Note: the PDK is modified. The flow below ran on ASAP7 with modified .lib files, in which the cells' delays, pin capacitances and power were randomly rescaled. The results are therefore not those of the original ASAP7. The other PDK files (.lef, .gds, wire RC) are unchanged.

## src/rtl/alu_input_seq.sv

```systemverilog
// Purpose : operand/command sequencer in front of the 4-bit combinational ALU.
//           Three button presses load A, B and the op word from the switch bank,
//           then the values are presented to the ALU with 'valid'.
// Latency : a press is applied 2 edges after btn_next rises when debounce is off.
//           With debounce on, it is applied 1+DEBOUNCE_CYCLES edges after.
//           Clear takes effect 2 edges after btn_clear rises.
// Backpressure: none. One accept per physical press, and a held button never repeats.
//
// Build option: define ALU_SEQ_DEBOUNCE_EN to add a saturating press debouncer.
//   Without it, a press is a rising-edge detect on the synchronized button.
//
// Ports:
//   clk        in  1   single rising-edge clock
//   rst        in  1   asynchronous active-high reset
//   sw         in  N   switch bank, captured on an accepted press
//   btn_next   in  1   asynchronous "next" push-button
//   btn_clear  in  1   asynchronous clear, level-sensitive once synchronized
//   a, b       out N   registered operands
//   op         out 3   registered logic-op select (sw[2:0])
//   op_sum     out 1   registered add select      (sw[3] & ~sw[0])
//   op_subt    out 1   registered subtract select (sw[3] &  sw[0])
//   valid      out 1   high only in EXEC
//   state      out 2   current sequencer state (LOAD_A=0 .. EXEC=3)

module alu_input_seq #(
  parameter int N               = 4,
  parameter int DEBOUNCE_CYCLES = 4
) (
  input  logic         clk,
  input  logic         rst,
  input  logic [N-1:0] sw,
  input  logic         btn_next,
  input  logic         btn_clear,
  output logic [N-1:0] a,
  output logic [N-1:0] b,
  output logic [2:0]   op,
  output logic         op_sum,
  output logic         op_subt,
  output logic         valid,
  output logic [1:0]   state
);

  typedef enum logic [1:0] {
    LOAD_A  = 2'd0,
    LOAD_B  = 2'd1,
    LOAD_OP = 2'd2,
    EXEC    = 2'd3
  } state_e;

  // ---------------------------------------------------------------------------
  // Two-flop synchronizers for both asynchronous buttons
  // ---------------------------------------------------------------------------
  logic [1:0] nxt_sync_q;
  logic [1:0] clr_sync_q;
  logic       nxt_s;
  logic       clr_s;

  always_ff @(posedge clk or posedge rst) begin
    if (rst) begin
      nxt_sync_q <= 2'b00;
      clr_sync_q <= 2'b00;
    end else begin
      nxt_sync_q <= {nxt_sync_q[0], btn_next};
      clr_sync_q <= {clr_sync_q[0], btn_clear};
    end
  end

  assign nxt_s = nxt_sync_q[1];
  assign clr_s = clr_sync_q[1];

  // ---------------------------------------------------------------------------
  // Press accept: exactly one single-cycle pulse per physical press
  // ---------------------------------------------------------------------------
  logic accept;

`ifdef ALU_SEQ_DEBOUNCE_EN
  localparam int CW = $clog2(DEBOUNCE_CYCLES + 1);
  localparam logic [CW-1:0] CNT_MAX = CW'(DEBOUNCE_CYCLES);
  localparam logic [CW-1:0] CNT_HIT = CW'(DEBOUNCE_CYCLES - 1);

  logic [CW-1:0] cnt_q;
  logic [CW-1:0] cnt_d;

  // The counter saturates at DEBOUNCE_CYCLES, one past the accept value.
  // A held button therefore matches CNT_HIT only once.
  always_comb begin
    cnt_d = cnt_q;
    if (clr_s || !nxt_s) begin
      cnt_d = '0;
    end else if (cnt_q != CNT_MAX) begin
      cnt_d = cnt_q + CW'(1);
    end
  end

  always_ff @(posedge clk or posedge rst) begin
    if (rst) begin
      cnt_q <= '0;
    end else begin
      cnt_q <= cnt_d;
    end
  end

  assign accept = nxt_s & ~clr_s & (cnt_q == CNT_HIT);
`else
  logic nxt_s_d_q;

  always_ff @(posedge clk or posedge rst) begin
    if (rst) begin
      nxt_s_d_q <= 1'b0;
    end else begin
      nxt_s_d_q <= nxt_s;
    end
  end

  // Rising-edge detect. Clear has priority, so it masks an accept in the same cycle.
  assign accept = nxt_s & ~nxt_s_d_q & ~clr_s;
`endif

  // ---------------------------------------------------------------------------
  // Sequencer FSM and capture registers
  // ---------------------------------------------------------------------------
  state_e       state_q,   state_d;
  logic [N-1:0] a_q,       a_d;
  logic [N-1:0] b_q,       b_d;
  logic [2:0]   op_q,      op_d;
  logic         op_sum_q,  op_sum_d;
  logic         op_subt_q, op_subt_d;

  always_ff @(posedge clk or posedge rst) begin
    if (rst) begin
      state_q   <= LOAD_A;
      a_q       <= '0;
      b_q       <= '0;
      op_q      <= 3'b000;
      op_sum_q  <= 1'b0;
      op_subt_q <= 1'b0;
    end else begin
      state_q   <= state_d;
      a_q       <= a_d;
      b_q       <= b_d;
      op_q      <= op_d;
      op_sum_q  <= op_sum_d;
      op_subt_q <= op_subt_d;
    end
  end

  always_comb begin
    state_d   = state_q;
    a_d       = a_q;
    b_d       = b_q;
    op_d      = op_q;
    op_sum_d  = op_sum_q;
    op_subt_d = op_subt_q;

    if (clr_s) begin
      state_d   = LOAD_A;
      a_d       = '0;
      b_d       = '0;
      op_d      = 3'b000;
      op_sum_d  = 1'b0;
      op_subt_d = 1'b0;
    end else if (accept) begin
      unique case (state_q)
        LOAD_A: begin
          a_d     = sw;
          state_d = LOAD_B;
        end
        LOAD_B: begin
          b_d     = sw;
          state_d = LOAD_OP;
        end
        LOAD_OP: begin
          // sw[0] selects between add and subtract when sw[3] is set.
          // This keeps op_sum and op_subt mutually exclusive.
          op_d      = sw[2:0];
          op_sum_d  = sw[3] & ~sw[0];
          op_subt_d = sw[3] &  sw[0];
          state_d   = EXEC;
        end
        EXEC: begin
          // Operands are kept so they stay visible after leaving EXEC.
          state_d = LOAD_A;
        end
        default: state_d = LOAD_A;
      endcase
    end
  end

  assign a       = a_q;
  assign b       = b_q;
  assign op      = op_q;
  assign op_sum  = op_sum_q;
  assign op_subt = op_subt_q;
  assign state   = state_q;
  assign valid   = (state_q == EXEC);

  a_op_excl: assert property (@(posedge clk) disable iff (rst) !(op_sum_q && op_subt_q));

endmodule

```

## config.mk

```make
export PLATFORM = asap7
export DESIGN_NAME = alu_input_seq
export DESIGN_NICKNAME = d
export VERILOG_FILES = /design/src/rtl/alu_input_seq.sv
export SDC_FILE = /design/constraint.sdc
export NUM_CORES = 1
export LEC_CHECK = 0
export BUFFER_PORTS_ARGS = -buffer_cell BUFx3_ASAP7_75t_R
export CORE_MARGIN = 3
export CORE_UTILIZATION = 48
export CORNER = WC
export CTS_CLUSTER_DIAMETER = 5
export CTS_CLUSTER_SIZE = 30
export DETAILED_ROUTE_END_ITERATION = 10
export MAX_ROUTING_LAYER = M5
export PLACE_DENSITY = 0.76
export SLEW_MARGIN = 20
export SYNTH_ARGS = -nofsm -noshare
export SYNTH_HDL_FRONTEND = slang
export SYNTH_SLANG_ARGS = --single-unit
export WC_NLDM_LIB_FILES = /design/modified/asap7sc7p5t_AO_RVT_SS_nldm_211120.lib /design/modified/asap7sc7p5t_INVBUF_RVT_SS_nldm_220122.lib /design/modified/asap7sc7p5t_OA_RVT_SS_nldm_211120.lib /design/modified/asap7sc7p5t_SIMPLE_RVT_SS_nldm_211120.lib /design/modified/asap7sc7p5t_SEQ_RVT_SS_nldm_220123.lib
```

## constraint.sdc

```tcl
# times in ps, capacitances in fF
create_clock -name clk -period 300 [get_ports clk]
set_clock_uncertainty 20 [all_clocks]
set_input_delay 30 -clock clk [delete_from_list [all_inputs] [get_ports clk]]
set_output_delay 30 -clock clk [all_outputs]
set_load 5 [all_outputs]
```

## asap7_excerpts/config.mk

```make
# Excerpt of asap7/config.mk
# A value set with ?= is a default, which the design's own settings replace.
export DONT_USE_CELLS          = *x1p*_ASAP7* *xp*_ASAP7*
export DONT_USE_CELLS          += SDF* ICG*
export MIN_ROUTING_LAYER       ?= M2
export MIN_CLK_ROUTING_LAYER   ?= M4
export MAX_ROUTING_LAYER       ?= M7
```

## asap7_excerpts/tech.lef

```lef
# Excerpt of asap7/lef/asap7_tech_1x_201209.lef
LAYER M1
  TYPE ROUTING ;
  DIRECTION VERTICAL ;
  PITCH 0.036 ;
  WIDTH 0.018 ;
END M1
LAYER M2
  TYPE ROUTING ;
  DIRECTION HORIZONTAL ;
  WIDTH 0.018 ;
  PITCH 0.045 0.036 ;
END M2
LAYER M3
  TYPE ROUTING ;
  DIRECTION VERTICAL ;
  PITCH 0.036 ;
  WIDTH 0.018 ;
END M3
LAYER M4
  TYPE ROUTING ;
  DIRECTION HORIZONTAL ;
  PITCH 0.048 ;
  WIDTH 0.024 ;
END M4
LAYER M5
  TYPE ROUTING ;
  DIRECTION VERTICAL ;
  PITCH 0.048 ;
  WIDTH 0.024 ;
END M5
LAYER M6
  TYPE ROUTING ;
  DIRECTION HORIZONTAL ;
  PITCH 0.064 ;
  WIDTH 0.032 ;
END M6
LAYER M7
  TYPE ROUTING ;
  DIRECTION VERTICAL ;
  PITCH 0.064 ;
  WIDTH 0.032 ;
  TYPE ROUTING ;
  DIRECTION VERTICAL ;
END M7
# Excerpt of asap7/lef/asap7sc7p5t_28_R_1x_220121a.lef
SITE asap7sc7p5t
  CLASS CORE ;
  SIZE 0.054 BY 0.270 ;
END asap7sc7p5t
```

## asap7_excerpts/setRC.tcl

```tcl
# Excerpt of asap7/setRC.tcl
# Resistance in kohm and capacitance in fF, per um of wire. Final timing uses extracted values instead.
set_layer_rc -layer M2 -resistance 4.62311E-02 -capacitance 1.84542E-01
set_layer_rc -layer M3 -resistance 3.63251E-02 -capacitance 1.53955E-01
set_layer_rc -layer M4 -resistance 2.03083E-02 -capacitance 1.89434E-01
set_layer_rc -layer M5 -resistance 1.93005E-02 -capacitance 1.71593E-01
set_layer_rc -layer M6 -resistance 1.18619E-02 -capacitance 1.76146E-01
set_layer_rc -layer M7 -resistance 1.25311E-02 -capacitance 1.47030E-01
set_wire_rc -signal -resistance 3.23151E-02 -capacitance 1.73323E-01
set_wire_rc -clock -resistance 5.13971E-02 -capacitance 1.44549E-01
```

## asap7_excerpts/modified/cells.lib

```liberty
/* Modified .lib (not the original ASAP7 values) */
/* An excerpt, not the whole library; the values are the modified ones that the flow read. Cells:
   for some kinds of gate, the type with the most instances after synthesis (run 1). Some cells of
   the worst setup path after synthesis (run 1) are included. Delay tables are given for some arcs
   of that path, cut to the rows and columns near its slews and loads. The other tables are samples,
   cut to their first index points. Units and nominal conditions, the same in each file, are given
   once. Everything else is left out. */
/* /design/modified/asap7sc7p5t_AO_RVT_SS_nldm_211120.lib (modified) */
library (asap7sc7p5t_AO_RVT_SS_nldm_211120) {
  delay_model : table_lookup;
  capacitive_load_unit (1,ff);
  leakage_power_unit : "1pW";
  time_unit : "1ps";
  voltage_unit : "1V";
  nom_voltage : 0.63;
  lu_table_template (delay_template_7x7_x1) {
    variable_1 : input_net_transition;
    variable_2 : total_output_net_capacitance;
  }
  cell (AO21x1_ASAP7_75t_R) {
    area : 0.08748;
    leakage_power () {
      value : 2473.13;
    }
    pin (Y) {
      direction : output;
      function : "(A1 * A2) + (B)";
      max_capacitance : 46.08;
      timing () {
        related_pin : "A1";
        timing_sense : positive_unate;
        timing_type : combinational;
        cell_rise (delay_template_7x7_x1) {
          index_1 ("5, 10");
          index_2 ("0.72, 1.44, 2.88");
          values ( \
            "21.0961, 25.5853, 33.856", \
            "22.1757, 26.6675, 34.937" \
          );
        }
      }
    }
    pin (A1) {
      direction : input;
      capacitance : 0.43733;
      rise_capacitance : 0.43733;
      fall_capacitance : 0.431001;
    }
    pin (A2) {
      direction : input;
      capacitance : 0.449014;
      rise_capacitance : 0.448812;
      fall_capacitance : 0.449014;
    }
    pin (B) {
      direction : input;
      capacitance : 0.44977;
      rise_capacitance : 0.44654;
      fall_capacitance : 0.44977;
    }
  }
}
/* /design/modified/asap7sc7p5t_INVBUF_RVT_SS_nldm_220122.lib (modified) */
library (asap7sc7p5t_INVBUF_RVT_SS_nldm_211120) {
  lu_table_template (delay_template_7x7_x1) {
    variable_1 : input_net_transition;
    variable_2 : total_output_net_capacitance;
  }
  power_lut_template (power_template_7x7_x1) {
    variable_1 : input_transition_time;
    variable_2 : total_output_net_capacitance;
  }
  cell (BUFx3_ASAP7_75t_R) {
    area : 0.08748;
    leakage_power () {
      value : 3932.1;
    }
    pin (Y) {
      direction : output;
      function : "A";
      max_capacitance : 92.16;
    }
    pin (A) {
      direction : input;
      capacitance : 0.687617;
      rise_capacitance : 0.687558;
      fall_capacitance : 0.687617;
    }
  }
  cell (BUFx6f_ASAP7_75t_R) {
    area : 0.1458;
    pin (Y) {
      direction : output;
      function : "A";
      max_capacitance : 184.32;
      timing () {
        related_pin : "A";
        timing_sense : positive_unate;
        timing_type : combinational;
        cell_rise (delay_template_7x7_x1) {
          index_1 ("20, 40");
          index_2 ("2.88, 5.76, 11.52");
          values ( \
            "29.2211, 33.4281, 40.8913", \
            "36.6008, 40.781, 48.3517" \
          );
        }
      }
    }
    pin (A) {
      direction : input;
      capacitance : 1.30951;
      rise_capacitance : 1.30951;
      fall_capacitance : 1.30808;
    }
  }
  cell (INVx1_ASAP7_75t_R) {
    area : 0.04374;
    leakage_power () {
      value : 792.017;
    }
    pin (Y) {
      direction : output;
      function : "!A";
      max_capacitance : 46.08;
      internal_power () {
        related_pin : "A";
        rise_power (power_template_7x7_x1) {
          index_1 ("5, 10");
          index_2 ("0.72, 1.44, 2.88");
          values ( \
            "0.0556095, 0.0564679, 0.0570782", \
            "0.0540198, 0.0552434, 0.0559628" \
          );
        }
      }
    }
    pin (A) {
      direction : input;
      capacitance : 0.532465;
      rise_capacitance : 0.532465;
      fall_capacitance : 0.531863;
    }
  }
  cell (INVx4_ASAP7_75t_R) {
    area : 0.08748;
    pin (Y) {
      direction : output;
      function : "!A";
      max_capacitance : 184.32;
      timing () {
        related_pin : "A";
        timing_sense : negative_unate;
        timing_type : combinational;
        cell_rise (delay_template_7x7_x1) {
          index_1 ("20, 40, 80, 160");
          index_2 ("5.76, 11.52");
          values ( \
            "20.2621, 29.9414", \
            "27.1008, 37.7719", \
            "36.3537, 51.201", \
            "48.0807, 68.8511" \
          );
        }
      }
    }
    pin (A) {
      direction : input;
      capacitance : 1.99726;
      rise_capacitance : 1.99726;
      fall_capacitance : 1.99551;
    }
  }
}
/* /design/modified/asap7sc7p5t_OA_RVT_SS_nldm_211120.lib (modified) */
library (asap7sc7p5t_OA_RVT_SS_nldm_211120) {
  lu_table_template (delay_template_7x7_x1) {
    variable_1 : input_net_transition;
    variable_2 : total_output_net_capacitance;
  }
  cell (OA21x2_ASAP7_75t_R) {
    area : 0.10206;
    leakage_power () {
      value : 4417.35;
    }
    pin (Y) {
      direction : output;
      function : "(A1 * B) + (A2 * B)";
      max_capacitance : 92.16;
      timing () {
        related_pin : "A2";
        timing_sense : positive_unate;
        timing_type : combinational;
        cell_rise (delay_template_7x7_x1) {
          index_1 ("5, 10, 20, 40");
          index_2 ("1.44, 2.88, 5.76");
          values ( \
            "18.3426, 21.9227, 28.1877", \
            "19.3054, 22.9044, 29.1798", \
            "21.3431, 24.9055, 31.1693", \
            "25.2615, 28.8085, 35.0521" \
          );
        }
      }
    }
    pin (A1) {
      direction : input;
      capacitance : 0.513005;
      rise_capacitance : 0.508331;
      fall_capacitance : 0.513005;
    }
    pin (A2) {
      direction : input;
      capacitance : 0.542924;
      rise_capacitance : 0.542924;
      fall_capacitance : 0.542145;
    }
    pin (B) {
      direction : input;
      capacitance : 0.531608;
      rise_capacitance : 0.531608;
      fall_capacitance : 0.525547;
    }
  }
}
/* /design/modified/asap7sc7p5t_SIMPLE_RVT_SS_nldm_211120.lib (modified) */
library (asap7sc7p5t_SIMPLE_RVT_SS_nldm_211120) {
  lu_table_template (delay_template_7x7_x1) {
    variable_1 : input_net_transition;
    variable_2 : total_output_net_capacitance;
  }
  power_lut_template (power_template_7x7_x1) {
    variable_1 : input_transition_time;
    variable_2 : total_output_net_capacitance;
  }
  cell (AND2x2_ASAP7_75t_R) {
    area : 0.08748;
    leakage_power () {
      value : 4607.26;
    }
    pin (Y) {
      direction : output;
      function : "(A * B)";
      max_capacitance : 92.16;
    }
    pin (A) {
      direction : input;
      capacitance : 0.375897;
      rise_capacitance : 0.375897;
      fall_capacitance : 0.367209;
    }
    pin (B) {
      direction : input;
      capacitance : 0.411926;
      rise_capacitance : 0.411506;
      fall_capacitance : 0.411926;
    }
  }
  cell (AND3x1_ASAP7_75t_R) {
    area : 0.08748;
    pin (Y) {
      direction : output;
      function : "(A * B * C)";
      max_capacitance : 46.08;
      timing () {
        related_pin : "C";
        timing_sense : positive_unate;
        timing_type : combinational;
        cell_rise (delay_template_7x7_x1) {
          index_1 ("20, 40");
          index_2 ("0.72, 1.44");
          values ( \
            "31.0905, 35.9627", \
            "34.2241, 39.1152" \
          );
        }
      }
    }
    pin (A) {
      direction : input;
      capacitance : 0.460881;
      rise_capacitance : 0.459519;
      fall_capacitance : 0.460881;
    }
    pin (B) {
      direction : input;
      capacitance : 0.429352;
      rise_capacitance : 0.429352;
      fall_capacitance : 0.421667;
    }
    pin (C) {
      direction : input;
      capacitance : 0.428688;
      rise_capacitance : 0.428688;
      fall_capacitance : 0.419518;
    }
  }
  cell (NAND2x1_ASAP7_75t_R) {
    area : 0.08748;
    leakage_power () {
      value : 1703.23;
    }
    pin (Y) {
      direction : output;
      function : "(!A) + (!B)";
      max_capacitance : 46.08;
      timing () {
        related_pin : "A";
        timing_sense : negative_unate;
        timing_type : combinational;
        cell_rise (delay_template_7x7_x1) {
          index_1 ("5, 10");
          index_2 ("0.72, 1.44, 2.88");
          values ( \
            "11.0202, 14.5146, 21.3561", \
            "12.2307, 15.7551, 22.625" \
          );
        }
      }
    }
    pin (A) {
      direction : input;
      capacitance : 1.07288;
      rise_capacitance : 1.07288;
      fall_capacitance : 1.03521;
    }
    pin (B) {
      direction : input;
      capacitance : 1.07236;
      rise_capacitance : 1.07225;
      fall_capacitance : 1.07236;
    }
  }
  cell (NOR2x1_ASAP7_75t_R) {
    area : 0.08748;
    leakage_power () {
      value : 2529.23;
    }
    pin (Y) {
      direction : output;
      function : "(!A * !B)";
      max_capacitance : 46.08;
      timing () {
        related_pin : "A";
        timing_sense : negative_unate;
        timing_type : combinational;
        cell_rise (delay_template_7x7_x1) {
          index_1 ("5, 10, 20");
          index_2 ("0.72, 1.44, 2.88");
          values ( \
            "13.6658, 18.2229, 27.2376", \
            "15.2653, 19.8562, 28.9079", \
            "18.0342, 22.6594, 31.7662" \
          );
        }
      }
      internal_power () {
        related_pin : "B";
        rise_power (power_template_7x7_x1) {
          index_1 ("5, 10, 20");
          index_2 ("0.72, 1.44");
          values ( \
            "0.109228, 0.110818", \
            "0.1063, 0.108207", \
            "0.103937, 0.105489" \
          );
        }
      }
    }
    pin (A) {
      direction : input;
      capacitance : 0.82738;
      rise_capacitance : 0.803521;
      fall_capacitance : 0.82738;
    }
    pin (B) {
      direction : input;
      capacitance : 0.840976;
      rise_capacitance : 0.840976;
      fall_capacitance : 0.839459;
    }
  }
  cell (OR4x2_ASAP7_75t_R) {
    area : 0.11664;
    leakage_power () {
      value : 1836.83;
    }
    pin (Y) {
      direction : output;
      function : "(A) + (B) + (C) + (D)";
      max_capacitance : 92.16;
      timing () {
        related_pin : "A";
        timing_sense : positive_unate;
        timing_type : combinational;
        cell_rise (delay_template_7x7_x1) {
          index_1 ("5, 10, 20");
          index_2 ("1.44, 2.88, 5.76");
          values ( \
            "17.7785, 21.9478, 29.6879", \
            "19.2642, 23.4246, 31.1697", \
            "22.3239, 26.4466, 34.187" \
          );
        }
      }
    }
    pin (A) {
      direction : input;
      capacitance : 0.64079;
      rise_capacitance : 0.64079;
      fall_capacitance : 0.637465;
    }
    pin (B) {
      direction : input;
      capacitance : 0.589011;
      rise_capacitance : 0.582325;
      fall_capacitance : 0.589011;
    }
    pin (C) {
      direction : input;
      capacitance : 0.586259;
      rise_capacitance : 0.578375;
      fall_capacitance : 0.586259;
    }
    pin (D) {
      direction : input;
      capacitance : 0.607011;
      rise_capacitance : 0.59617;
      fall_capacitance : 0.607011;
    }
  }
  cell (TIEHIx1_ASAP7_75t_R) {
    area : 0.04374;
    leakage_power () {
      value : 1.65892;
    }
    pin (H) {
      direction : output;
      function : "1";
    }
  }
}
/* /design/modified/asap7sc7p5t_SEQ_RVT_SS_nldm_220123.lib (modified) */
library (asap7sc7p5t_SEQ_RVT_SS_nldm_220123) {
  lu_table_template (delay_template_7x7) {
    variable_1 : input_net_transition;
    variable_2 : total_output_net_capacitance;
  }
  power_lut_template (passive_power_template_7x1) {
    variable_1 : input_transition_time;
  }
  cell (DFFASRHQNx1_ASAP7_75t_R) {
    area : 0.37908;
    leakage_power () {
      value : 5566.1;
    }
    pin (QN) {
      direction : output;
      function : "IQN";
      max_capacitance : 46.08;
      timing () {
        related_pin : "CLK";
        timing_sense : non_unate;
        timing_type : rising_edge;
        cell_fall (delay_template_7x7) {
          index_1 ("5, 10, 20");
          index_2 ("2.88, 5.76, 11.52");
          values ( \
            "114.283, 136.888, 172.821", \
            "116.325, 138.915, 174.887", \
            "120.376, 142.976, 178.926" \
          );
        }
      }
    }
    pin (CLK) {
      direction : input;
      capacitance : 0.355865;
      rise_capacitance : 0.355865;
      fall_capacitance : 0.355385;
      internal_power () {
        when : "(!D * !RESETN * !SETN * !QN)";
        rise_power (passive_power_template_7x1) {
          index_1 ("5, 10");
          values ( \
            "0.133729, 0.132738" \
          );
        }
      }
    }
    pin (D) {
      direction : input;
      capacitance : 0.432805;
      rise_capacitance : 0.432805;
      fall_capacitance : 0.427788;
    }
    pin (RESETN) {
      direction : input;
      capacitance : 0.5773;
      rise_capacitance : 0.5773;
      fall_capacitance : 0.574874;
    }
    pin (SETN) {
      direction : input;
      capacitance : 0.841656;
      rise_capacitance : 0.841656;
      fall_capacitance : 0.841238;
    }
    ff (IQN,IQNN) {
      clear : "!SETN";
      clocked_on : "CLK";
      next_state : "!D";
      preset : "!RESETN";
    }
  }
}
```

(results with the modified .lib)
=== Use of the excerpt's cells after synthesis (run 1) ===
{| class="wikitable"
|+ Instances and area
! cell type !! number !! area of all instances (um^2)
|-
| DFFASRHQNx1 || 20 || 7.582
|-
| INVx1 || 18 || 0.787
|-
| NOR2x1 || 10 || 0.875
|-
| AND2x2 || 8 || 0.700
|-
| AND3x1 || 8 || 0.700
|-
| OA21x2 || 7 || 0.714
|-
| AO21x1 || 4 || 0.350
|-
| NAND2x1 || 3 || 0.262
|-
| BUFx3 || 2 || 0.175
|-
| BUFx6f || 1 || 0.146
|-
| OR4x2 || 1 || 0.117
|-
| INVx4 || 1 || 0.087
|-
| TIEHIx1 || 1 || 0.044
|-
| other types (8) || 11 || 1.021
|-
| all cells || 95 || 13.559
|}

=== Cell delays on the worst setup path before layout (run 1) ===
Ideal clock, no wire load.

* Path type: register -> register
* Launch clock arrival: 0.0 ps

{| class="wikitable"
|+ Arcs
! cell type !! timing arc !! edge in and out !! input transition (ps) !! fanout !! output load (fF) !! arc delay (ps)
|-
| DFFASRHQNx1 || CLK->QN || rise->fall || 0.0 || 4 || 3.70 || 118.7
|-
| INVx4 || A->Y || fall->rise || 74.5 || 4 || 6.41 || 36.7
|-
| AND4x1 || D->Y || rise->rise || 44.5 || 1 || 1.31 || 46.3
|-
| BUFx6f || A->Y || rise->rise || 26.9 || 10 || 6.28 || 36.6
|-
| AND3x1 || C->Y || rise->rise || 23.9 || 1 || 0.54 || 30.5
|-
| OA21x2 || A2->Y || rise->rise || 14.8 || 1 || 0.43 || 17.8
|}

* Arrival time: 286.5 ps
* Required time: 244.3 ps
* Setup slack: -42.3 ps

(results with the modified .lib)
==> metrics.txt, run 1 <==
# TYPE chip_impl_metric gauge
chip_impl_info{name="run_status",value="finished, violations left"} 1
chip_impl_info{name="violated_checks",value="setup timing"} 1
chip_impl_metric{name="post_synth_num_cell_types",unit=""} 21
chip_impl_metric{name="ctsHtreeMaxLevel",unit=""} 1
chip_impl_metric{name="finalWorstPathRequiredPeriod",unit="ps"} 366.4
chip_impl_metric{name="ff2ff_setup_slack",unit="ps"} -62
chip_impl_metric{name="fill_cells",unit=""} 133
chip_impl_metric{name="drc_errors",unit=""} 0
chip_impl_metric{name="setup_viol_count_final",unit=""} 25
chip_impl_metric{name="finalHoldViolCount",unit=""} 0
chip_impl_metric{name="first_global_vias",unit=""} 1067
chip_impl_info{name="yosys.area.top_type",value="DFFASRHQNx1_ASAP7_75t_R"} 1
chip_impl_metric{name="route.vias.total",unit=""} 1102
chip_impl_metric{name="die_w",unit="um"} 11.31
chip_impl_metric{name="n_antenna_cell",unit=""} 0
chip_impl_metric{name="cts.path.max_buffers",unit=""} 2
chip_impl_metric{name="timing.reg2reg.worst_path_depth",unit=""} 5
chip_impl_metric{name="slew_headroom",unit="%"} 28.16
chip_impl_metric{name="grt_max_degree",unit=""} 21
chip_impl_info{name="ctsRootBufferMaster",value="BUFx2_ASAP7_75t_R"} 1
chip_impl_metric{name="die_area",unit="um2"} 128.0
chip_impl_metric{name="worst_ir_drop_vdd",unit="mV"} 2.078
chip_impl_metric{name="clock.fmax",unit="GHz"} 2.729
chip_impl_metric{name="detailroute.wirelength.m3",unit="um"} 189
chip_impl_metric{name="regArea",unit="um2"} 7.582
chip_impl_metric{name="drt_iter0_drc",unit=""} 16
chip_impl_metric{name="synthesis.area",unit="um2"} 13.56
chip_impl_metric{name="drt-m2-wl",unit="um"} 109
chip_impl_info{name="rsz0062_at_grt",value="true"} 1
chip_impl_metric{name="grt_first_pass_wirelength",unit="um"} 513
chip_impl_metric{name="cts.sinks",unit=""} 20
chip_impl_metric{name="fin_crit_sh",unit="%"} 122.1
chip_impl_metric{name="routedWlPerCell",unit="um"} 1.657
chip_impl_metric{name="syn_inst",unit=""} 95
chip_impl_metric{name="setup_slack",unit="ps"} -66.43
chip_impl_metric{name="rows",unit=""} 18
chip_impl_metric{name="grt.total_usage",unit="%"} 4.206
chip_impl_metric{name="syn_to_layout_area_delta",unit="%"} 56.13
chip_impl_metric{name="finalWeightedCongestion",unit=""} 0.5197
chip_impl_info{name="hold_path.class",value="in2reg"} 1
chip_impl_metric{name="critical_path_peak_fanout",unit=""} 3
chip_impl_metric{name="place.detailed.hpwl",unit="um"} 240.3
chip_impl_info{name="worstSetupPathType",value="reg2out"} 1
chip_impl_metric{name="fin_nets",unit=""} 187
chip_impl_metric{name="flip_flop_and_latch_count_after_synthesis",unit=""} 20
chip_impl_metric{name="final_global_route_overflow_total",unit=""} 0
chip_impl_info{name="worstSetupStartpointType",value="flop"} 1
chip_impl_metric{name="starting_density_of_the_core",unit="%"} 53.26
chip_impl_metric{name="std_cell_core_area",unit="um2"} 25.46
chip_impl_metric{name="place_worst_setup_slack",unit="ps"} -26.51
chip_impl_metric{name="numPlacedInstances",unit=""} 176
chip_impl_metric{name="wl_m4",unit="um"} 42
chip_impl_metric{name="synth_warnings",unit=""} 1
chip_impl_info{name="critical_path.endpoint",value="valid"} 1
chip_impl_metric{name="multiInputGateArea",unit="um2"} 4.899
chip_impl_info{name="startpoint",value="state[1]"} 1
chip_impl_metric{name="firstDrtPassIters",unit=""} 2
chip_impl_info{name="r2r_end",value="a[3]"} 1
chip_impl_metric{name="wp_data_required",unit="ps"} 250
chip_impl_info{name="critPathCaptureType",value="primary output"} 1
chip_impl_info{name="post_synth_main_area_contributors",value="DFFASRHQNx1_ASAP7_75t_R, NOR2x1_ASAP7_75t_R, INVx1_ASAP7_75t_R"} 1
chip_impl_info{name="layout_common_cells",value="BUFx2_ASAP7_75t_R, BUFx3_ASAP7_75t_R, DFFASRHQNx1_ASAP7_75t_R, TIEHIx1_ASAP7_75t_R, INVx1_ASAP7_75t_R"} 1
chip_impl_info{name="routed.top_layer",value="M5"} 1
chip_impl_metric{name="timing.critical_path.arrival",unit="ps"} 316
chip_impl_metric{name="cts_buffer_count",unit=""} 3
chip_impl_info{name="mostFrequentLayoutCell",value="BUFx2_ASAP7_75t_R"} 1
chip_impl_metric{name="drt_antenna_net_count",unit=""} 0
chip_impl_metric{name="viasPerCell",unit=""} 5.174
chip_impl_metric{name="drive_above_1_share",unit="%"} 54.24
chip_impl_metric{name="syn_avg_cell_area",unit="um2"} 0.1427
chip_impl_metric{name="totalWireLength",unit="um"} 353
chip_impl_metric{name="top_level_ports",unit=""} 24
chip_impl_metric{name="maxCapViolations",unit=""} 0
chip_impl_info{name="cts_tree",value="done"} 1
chip_impl_metric{name="slew_viol_final",unit=""} 0
chip_impl_info{name="reg2reg_from",value="state[0]"} 1
chip_impl_metric{name="synth.yosys.seq_area_share",unit="%"} 55.91
chip_impl_metric{name="clock_latency",unit="ps"} 74
chip_impl_metric{name="final_cells",unit=""} 213
chip_impl_metric{name="numPortBuffers",unit=""} 23
chip_impl_metric{name="synth.top_cell.area_share",unit="%"} 55.91
chip_impl_metric{name="die-height",unit="um"} 11.31
chip_impl_metric{name="worst-slew-pin-transition",unit="ps"} 229.9
chip_impl_metric{name="static_leakage",unit="nW"} 443.8
chip_impl_metric{name="power_density",unit="mW/mm2"} 3232
chip_impl_metric{name="clk_pin_slew",unit="ps"} 50
==> sequential cells by signal (all words and copies together), names as in the netlist <==
name and flops:
nxt_s_d_q 1, op_sum 1, nxt_sync_q 2, op_subt 1
op 3, clr_sync_q 2, a 4, b 4
state 2
==> worst min path at each step <==
stage                         start            end  slack [ps]  cells after the start
after global placement     btn_next  nxt_sync_q[0]          16                      1
after CTS                     sw[2]           b[2]           6                      4
after detailed placement  btn_clear  clr_sync_q[0]          16                      1
after floorplan           btn_clear  clr_sync_q[0]         -11                      0
final                         sw[2]           b[2]           5                      4
after global routing          sw[2]           b[2]           3                      4
==> metrics by stage <==
step	power, mW	util [%]	cell area [um2]	hold WS [ps]	setup TNS, ps
floorplan	0.03867	-	14.68	-10.74	-240.7
global placement	0.04311	70.05	17.83	15.66	-204.8
detailed placement	0.04337	70.05	17.83	15.83	-246.0
CTS	0.06736	80.81	20.57	5.548	-510.7
global route	0.07151	83.16	21.17	3.432	-1069
finish	0.06843	83.16	21.17	4.576	-862.6
==> final cells by class <==
type / instances / area share (%)
multi-input combinational: 50 / 23.14
clock buffer: 3 / 1.033
sequential: 20 / 35.81
inverter: 21 / 4.959
tap: 36 / 4.959
timing repair buffer: 63 / 25.96
tie: 20 / 4.132
==> cells in the mapped netlist <==
cell type	number
AO21x2_ASAP7_75t_R	3
BUFx6f_ASAP7_75t_R	1
AND4x2_ASAP7_75t_R	2
AO21x1_ASAP7_75t_R	4
AND3x1_ASAP7_75t_R	8
AND4x1_ASAP7_75t_R	1
NAND2x1_ASAP7_75t_R	3
BUFx2_ASAP7_75t_R	1
OA21x2_ASAP7_75t_R	7
TIEHIx1_ASAP7_75t_R	1
INVx2_ASAP7_75t_R	1
INVx1_ASAP7_75t_R	18
OR3x1_ASAP7_75t_R	1
OR2x2_ASAP7_75t_R	1
DFFASRHQNx1_ASAP7_75t_R	20
INVx3_ASAP7_75t_R	1
NOR2x1_ASAP7_75t_R	10
INVx4_ASAP7_75t_R	1
BUFx3_ASAP7_75t_R	2
OR4x2_ASAP7_75t_R	1
AND2x2_ASAP7_75t_R	8
==> power breakdown <==
part	leakage [nW]	switching [mW]	internal, mW
registers	56.0	0.00143	0.0258
clock network	3.93	0.0155	0.00524
logic	384	0.0119	0.00811
total	444	0.0289	0.0391
==> worst max-delay path: stages (launching register included) <==
cell	delay [ps]
DFFASRHQNx1_ASAP7_75t_R	132
BUFx3_ASAP7_75t_R	52
NOR2x1_ASAP7_75t_R	18
BUFx3_ASAP7_75t_R	40
==> what timing repair did <==
action / 4_1_cts / 5_1_grt
endpoints found under the hold margin: 35 / 0
hold buffers: 17 / 0
resized for setup: 22 / 0
endpoints found under the setup margin: 27 / 31
pin swaps: 3 / 1
setup buffers: 8 / 8
gates cloned: 1 / 0
==> metal layers <==
metal / GRT usage, % / vias to the layer above
M1: - / 437
M2: 5.855 / 592
M3: 6.878 / 58
M4: 1.968 / 15
M5: 0.9923 / 0
M6: - / 0
M7: - / -
==> kinds of logic (layout without fill, tap and decap cells) <==
kind of cell	count (synthesis)	in the layout	synth area share [%]
buffers and inverters	25	87	10.32
AOI/OAI and AO/OA	14	14	10.11
other	1	20	0.3226
DFF	20	20	55.91
and+or+nand+nor	35	36	23.33
No activity file was read; power rests on OpenSTA's default activity.
==> run 2, diff against run 1 <==
- CORE_ASPECT_RATIO: unset -> 1.5
(results with the modified .lib)
==> run 2 against run 1 <==
Effect of this change:
- the flow still finishes with violations (setup timing)
- non-clock buffer count grew 3
- first-iteration DRC count shrank 19%
- highest routed layer unchanged
- maximum frequency increased by 0.20%
- sequential cell count unchanged
- largest cell class unchanged
- final cell count grew 6.1%
- sequential share of layout area down 1.3 points
- total power up 4.6%
==> metrics.txt, run 2 (same netlist as run 1, synthesis figures left out) <==
# TYPE chip_impl_metric gauge
chip_impl_info{name="rsz0062_at_grt",value="true"} 1
chip_impl_metric{name="fin_setup_tns",unit="ps"} -789.1
chip_impl_metric{name="cpPeakStageDelay",unit="ps"} 130
chip_impl_info{name="worstSetupStartpointType",value="flop"} 1
chip_impl_metric{name="rows",unit=""} 23
chip_impl_metric{name="die-height",unit="um"} 12.51
chip_impl_metric{name="grt.total_usage",unit="%"} 4.019
chip_impl_metric{name="drc_errors",unit=""} 0
chip_impl_metric{name="setup_slack",unit="ps"} -65.70
chip_impl_metric{name="worst_ir_drop_vdd",unit="mV"} 1.842
chip_impl_metric{name="drt_antenna_net_count",unit=""} 0
chip_impl_metric{name="route.vias.total",unit=""} 1078
chip_impl_metric{name="critical_path_peak_fanout",unit=""} 2
chip_impl_metric{name="finalWeightedCongestion",unit=""} 0.5290
chip_impl_metric{name="numPlacedInstances",unit=""} 186
chip_impl_metric{name="slew_viol_final",unit=""} 0
chip_impl_metric{name="routedWlPerCell",unit="um"} 1.451
chip_impl_metric{name="slew_headroom",unit="%"} 74.95
chip_impl_metric{name="final_global_route_overflow_total",unit=""} 0
chip_impl_info{name="critPathSlowestCell",value="DFFASRHQNx1_ASAP7_75t_R"} 1
chip_impl_metric{name="final_cells",unit=""} 226
chip_impl_metric{name="firstDrtPassIters",unit=""} 3
chip_impl_metric{name="finalWorstPathRequiredPeriod",unit="ps"} 365.7
chip_impl_metric{name="top_level_ports",unit=""} 24
chip_impl_metric{name="totalWireLength",unit="um"} 328
chip_impl_info{name="worst_path_most_repeated_cell",value="BUFx3_ASAP7_75t_R"} 1
chip_impl_metric{name="maxCapViolations",unit=""} 0
chip_impl_metric{name="place.detailed.hpwl",unit="um"} 229.6
chip_impl_metric{name="fill_cells",unit=""} 125
chip_impl_metric{name="drive_above_1_share",unit="%"} 56.11
chip_impl_info{name="critical_path_cell_list",value="BUFx3 -> NOR2x1 -> BUFx3"} 1
chip_impl_metric{name="util_after_layout",unit="%"} 82.83
chip_impl_metric{name="grt_first_pass_wirelength",unit="um"} 507
chip_impl_info{name="run_status",value="finished, violations left"} 1
chip_impl_metric{name="setup_viol_count_final",unit=""} 25
chip_impl_metric{name="worst-slew-pin-transition",unit="ps"} 80.16
chip_impl_info{name="grt_busiest_layer",value="M3"} 1
chip_impl_metric{name="starting_density_of_the_core",unit="%"} 51.18
chip_impl_metric{name="grt_max_degree",unit=""} 21
chip_impl_metric{name="clk_pin_slew",unit="ps"} 52
chip_impl_metric{name="layout.cell_area.non_filler",unit="um2"} 21.94
chip_impl_info{name="violated_checks",value="setup timing"} 1
chip_impl_metric{name="placed_area",unit="um2"} 18.14
chip_impl_metric{name="place_worst_setup_slack",unit="ps"} -24.42
chip_impl_metric{name="grt.m4_usage",unit="%"} 2.187
chip_impl_metric{name="power_density",unit="mW/mm2"} 3261
chip_impl_metric{name="cts.path.max_buffers",unit=""} 2
chip_impl_metric{name="std_cell_core_area",unit="um2"} 26.49
chip_impl_metric{name="syn_to_layout_area_delta",unit="%"} 61.83
chip_impl_metric{name="timing.critical_path.arrival",unit="ps"} 316
chip_impl_info{name="layout_common_cells",value="BUFx2_ASAP7_75t_R, BUFx3_ASAP7_75t_R, DFFASRHQNx1_ASAP7_75t_R, TIEHIx1_ASAP7_75t_R, INVx1_ASAP7_75t_R"} 1
chip_impl_metric{name="clock.fmax",unit="GHz"} 2.734
chip_impl_metric{name="finalHoldViolCount",unit=""} 0
chip_impl_metric{name="numPortBuffers",unit=""} 23
chip_impl_metric{name="grt_util_m3",unit="%"} 6.697
chip_impl_info{name="hold_path.class",value="in2reg"} 1
chip_impl_metric{name="hold_ws",unit="ps"} 4.712
chip_impl_info{name="ctsRootBufferMaster",value="BUFx2_ASAP7_75t_R"} 1
chip_impl_metric{name="fin_nets",unit=""} 189
chip_impl_metric{name="first_global_vias",unit=""} 1070
chip_impl_metric{name="die_area",unit="um2"} 129.3
chip_impl_metric{name="wp_data_required",unit="ps"} 250
chip_impl_metric{name="cts.sinks",unit=""} 20
chip_impl_metric{name="fin_crit_sh",unit="%"} 121.9
chip_impl_metric{name="m2_demand_to_capacity_share_in_global_routing",unit="%"} 5.039
chip_impl_metric{name="fin_total_pwr",unit="mW"} 0.07155
chip_impl_metric{name="die_w",unit="um"} 10.34
chip_impl_metric{name="cts_buffer_count",unit=""} 3
chip_impl_metric{name="static_leakage",unit="nW"} 462.5
chip_impl_info{name="mostFrequentLayoutCell",value="BUFx2_ASAP7_75t_R"} 1
chip_impl_metric{name="viasPerCell",unit=""} 4.770
chip_impl_metric{name="ctsHtreeMaxLevel",unit=""} 1
chip_impl_metric{name="drt_iter0_drc",unit=""} 13
chip_impl_metric{name="n_antenna_cell",unit=""} 0
chip_impl_info{name="cts_tree",value="done"} 1
chip_impl_metric{name="clock_latency",unit="ps"} 76
chip_impl_info{name="worstSetupPathType",value="reg2out"} 1
chip_impl_info{name="critPathCaptureType",value="primary output"} 1
[run 2: cell type report]
type	count	area (um2)	share of cell area, %
Clock buffer	4	0.3062	1.395
Inverter	21	1.079	4.917
Multi-Input combinational cell	49	4.782	21.79
Sequential cell	20	7.582	34.55
Tap cell	46	1.341	6.113
Tie cell	20	0.8748	3.987
Timing Repair Buffer	66	5.978	27.24
[run 2: path summary, 6_finish.rpt]
path | start | end | slack, ps | cells after the start
hold reg to reg | nxt_sync_q[0] | nxt_sync_q[1] | 56 | 1
hold / removal | sw[0] | b[0] | 5 | 4
setup reg to reg | state[1] | a[1] | -58 | 5
max in group asynchronous | rst | clr_sync_q[1] | 100 | 7
setup / recovery | state[1] | valid | -66 | 3
min in group asynchronous | rst | a[2] | 22 | 5
[run 2: what timing repair did]
| item | 4_1_cts | 5_1_grt |
|---|---|---|
| resized for setup | 20 | 8 |
| setup buffers | 8 | 7 |
| endpoints found under the setup margin | 29 | 30 |
| hold endpoints to repair | 35 | 5 |
| hold buffers | 16 | 3 |
| pin swaps | 1 | 3 |
[run 2: power by group]
group / switching (mW) / total [mW] / internal, mW
logic: 0.0117 / 0.0207 / 0.00859
clock network: 0.0161 / 0.0237 / 0.00760
registers: 0.00142 / 0.0272 / 0.0258
[run 2: worst max-delay path: cells and delay by family (launching register included)]
family	cells	cell delay [ps]
buffers and inverters	2	93
and+or+nand+nor	1	16
DFF	1	130
[run 2: layer usage]
metal	up-vias	wire length [um]	part of all wire, %
M5	0	11	3.4
M2	575	104	32
M4	14	36	11
M1	439	-	-
M7	-	0	0
M6	0	0	0
M3	50	175	53
==> run 3, diff against run 2 <==
- CORE_MARGIN: 3 -> 1
- REMOVE_ABC_BUFFERS: unset -> 1
(results with the modified .lib)
==> run 3 against run 2 <==
Effect of this change:
- hold slack worse by 1.9 ps
- die area is 58% lower
- core utilization is 2.9 points lower
- cell area is 3.5% lower
- total power is 6.3% lower
- maximum frequency is 2.8% higher
- the flow still finishes with violations (setup timing)
- sequential cell count stayed put
==> metrics.txt, run 3 (same netlist as run 1, synthesis figures left out) <==
# TYPE chip_impl_metric gauge
chip_impl_info{name="worstSetupPathType",value="reg2out"} 1
chip_impl_metric{name="timing.critical_path.arrival",unit="ps"} 306
chip_impl_info{name="layout_common_cells",value="BUFx2_ASAP7_75t_R, BUFx3_ASAP7_75t_R, DFFASRHQNx1_ASAP7_75t_R, TIEHIx1_ASAP7_75t_R, INVx1_ASAP7_75t_R"} 1
chip_impl_metric{name="drt_iter0_drc",unit=""} 2
chip_impl_metric{name="drt_antenna_net_count",unit=""} 0
chip_impl_metric{name="clock_latency",unit="ps"} 74
chip_impl_metric{name="starting_density_of_the_core",unit="%"} 51.18
chip_impl_metric{name="finalWorstPathRequiredPeriod",unit="ps"} 355.8
chip_impl_metric{name="first_global_vias",unit=""} 1084
chip_impl_info{name="cts_tree",value="done"} 1
chip_impl_metric{name="rows",unit=""} 23
chip_impl_metric{name="worst_ir_drop_vdd",unit="mV"} 1.864
chip_impl_metric{name="critical_path_peak_fanout",unit=""} 3
chip_impl_metric{name="cpPeakStageDelay",unit="ps"} 116
chip_impl_metric{name="setup_viol_count_final",unit=""} 21
chip_impl_metric{name="fin_nets",unit=""} 185
chip_impl_metric{name="grt.total_usage",unit="%"} 7.879
chip_impl_metric{name="firstDrtPassIters",unit=""} 2
chip_impl_metric{name="drc_errors",unit=""} 0
chip_impl_info{name="worst_path_most_repeated_cell",value="BUFx6f_ASAP7_75t_R"} 1
chip_impl_info{name="critical_path_cell_list",value="BUFx3 -> INVx4 -> BUFx6f -> BUFx6f"} 1
chip_impl_info{name="critPathSlowestCell",value="DFFASRHQNx1_ASAP7_75t_R"} 1
chip_impl_metric{name="finalHoldViolCount",unit=""} 0
chip_impl_metric{name="viasPerCell",unit=""} 4.724
chip_impl_metric{name="setup_slack",unit="ps"} -55.84
chip_impl_metric{name="routedWlPerCell",unit="um"} 1.154
chip_impl_metric{name="ctsHtreeMaxLevel",unit=""} 1
chip_impl_info{name="critPathCaptureType",value="primary output"} 1
chip_impl_info{name="worstSetupStartpointType",value="flop"} 1
chip_impl_info{name="rsz0062_at_grt",value="true"} 1
chip_impl_metric{name="slew_viol_final",unit=""} 0
chip_impl_metric{name="drive_above_1_share",unit="%"} 54.86
chip_impl_metric{name="path_buf_inv",unit=""} 4
chip_impl_metric{name="wl_m4",unit="um"} 14
chip_impl_metric{name="worst-slew-pin-transition",unit="ps"} 71.78
chip_impl_metric{name="route.vias.total",unit=""} 1044
chip_impl_metric{name="detailroute.wirelength.m3",unit="um"} 140
chip_impl_metric{name="layout.cell_area.non_filler",unit="um2"} 21.17
chip_impl_metric{name="place.detailed.hpwl",unit="um"} 175.9
chip_impl_metric{name="placed_area",unit="um2"} 17.76
chip_impl_metric{name="util_after_layout",unit="%"} 79.91
chip_impl_metric{name="grt_first_pass_wirelength",unit="um"} 425
chip_impl_metric{name="fin_crit_sh",unit="%"} 118.6
chip_impl_metric{name="clk_pin_slew",unit="ps"} 50
chip_impl_info{name="ctsRootBufferMaster",value="BUFx2_ASAP7_75t_R"} 1
chip_impl_info{name="hold_path.class",value="in2reg"} 1
chip_impl_metric{name="drt-m2-wl",unit="um"} 88
chip_impl_metric{name="hold_ws",unit="ps"} 2.766
chip_impl_metric{name="die_area",unit="um2"} 53.94
chip_impl_metric{name="ff2ff_setup_slack",unit="ps"} -36
chip_impl_metric{name="totalWireLength",unit="um"} 255
chip_impl_info{name="violated_checks",value="setup timing"} 1
chip_impl_metric{name="final_global_route_overflow_total",unit=""} 0
chip_impl_metric{name="die-height",unit="um"} 8.509
chip_impl_metric{name="n_antenna_cell",unit=""} 0
chip_impl_metric{name="grt_max_degree",unit=""} 21
chip_impl_metric{name="static_leakage",unit="nW"} 428.1
chip_impl_metric{name="numPortBuffers",unit=""} 23
chip_impl_metric{name="maxCapViolations",unit=""} 0
chip_impl_metric{name="power_density",unit="mW/mm2"} 3166
chip_impl_metric{name="finalWeightedCongestion",unit=""} 0.5313
chip_impl_metric{name="die_w",unit="um"} 6.339
chip_impl_metric{name="fill_cells",unit=""} 133
chip_impl_metric{name="wp_data_required",unit="ps"} 250
chip_impl_info{name="critical-path-top-delay-family",value="flip-flops"} 1
chip_impl_metric{name="syn_to_layout_area_delta",unit="%"} 56.13
chip_impl_metric{name="slew_headroom",unit="%"} 77.57
chip_impl_info{name="mostFrequentLayoutCell",value="BUFx2_ASAP7_75t_R"} 1
chip_impl_metric{name="regArea",unit="um2"} 7.582
chip_impl_info{name="run_status",value="finished, violations left"} 1
chip_impl_metric{name="clock.fmax",unit="GHz"} 2.810
chip_impl_metric{name="std_cell_core_area",unit="um2"} 26.49
chip_impl_metric{name="cts_buffer_count",unit=""} 3
chip_impl_metric{name="top_level_ports",unit=""} 24
chip_impl_metric{name="multiInputGateArea",unit="um2"} 4.549
chip_impl_metric{name="cts.sinks",unit=""} 20
chip_impl_metric{name="cts.path.max_buffers",unit=""} 2
## run 3: cell types whose count changed in the layout (fill, tap and decap cells not counted), sizes merged
cell,change
BUF,-5
## run 3: routing by layer
layer  vias to the layer above  GRT usage (%)  share of wire [%]
M1                         430              -                  -
M6                           0              -                  0
M3                          51          14.31                 55
M2                         548          10.63                 35
M7                           -              -                  0
M4                          15          1.685                5.5
M5                           0          2.608                4.7
## run 3: worst paths after layout
kind                          startpoint       endpoint  depth (start not counted)
max                             state[1]       state[1]                          4
max in group asynchronous            rst          op[1]                          7
max reg2reg                     state[1]         op_sum                          5
min reg2reg                nxt_sync_q[0]  nxt_sync_q[1]                          1
min                                sw[0]           a[0]                          4
min in group asynchronous            rst  clr_sync_q[0]                          5
## run 3: through the flow
stage | setup TNS (ps) | setup WS, ps | cells | power, mW
after floorplan | -228.3 | -43.59 | 110 | 0.03754
after global placement | -185.6 | -22.91 | 184 | 0.04206
after detailed placement | -219.3 | -25.61 | 184 | 0.04222
after CTS | -484.5 | -53.95 | 211 | 0.06558
after global routing | -668.1 | -62.46 | 221 | 0.06902
final | -512.6 | -55.84 | 221 | 0.06703
## run 3: worst register-to-register path, stage delays in order, from the launching register on
cell and delay, ps:
DFFASRHQNx1_ASAP7_75t_R 116, BUFx3_ASAP7_75t_R 46, INVx4_ASAP7_75t_R 13, AND4x2_ASAP7_75t_R 65, AND3x1_ASAP7_75t_R 37, OA21x2_ASAP7_75t_R 18
## run 3: final cells by class
cell class              instances  area share, %
well taps                      46          6.336
flip-flops and latches         20          35.81
clock buffers                   3          1.033
multi-input cells              49          21.49
inverters                      21          5.096
tie cells                      20          4.132
repair buffers                 62          26.10
## run 3: power by group
| group | internal (mW) | switching (mW) | total, mW |
|---|---|---|---|
| Clock | 0.00524 | 0.0156 | 0.0208 |
| Combinational | 0.00774 | 0.0111 | 0.0192 |
| Sequential | 0.0258 | 0.00124 | 0.0271 |
| Total | 0.0387 | 0.0279 | 0.0670 |
## run 3: repair_timing
action | in CTS | in global routing
hold buffers | 16 | 2
endpoints found under the setup margin | 25 | 29
endpoints found under the hold margin | 35 | 5
setup buffers | 8 | 6
gates resized for setup | 18 | 8
pin swaps | 10 | 3
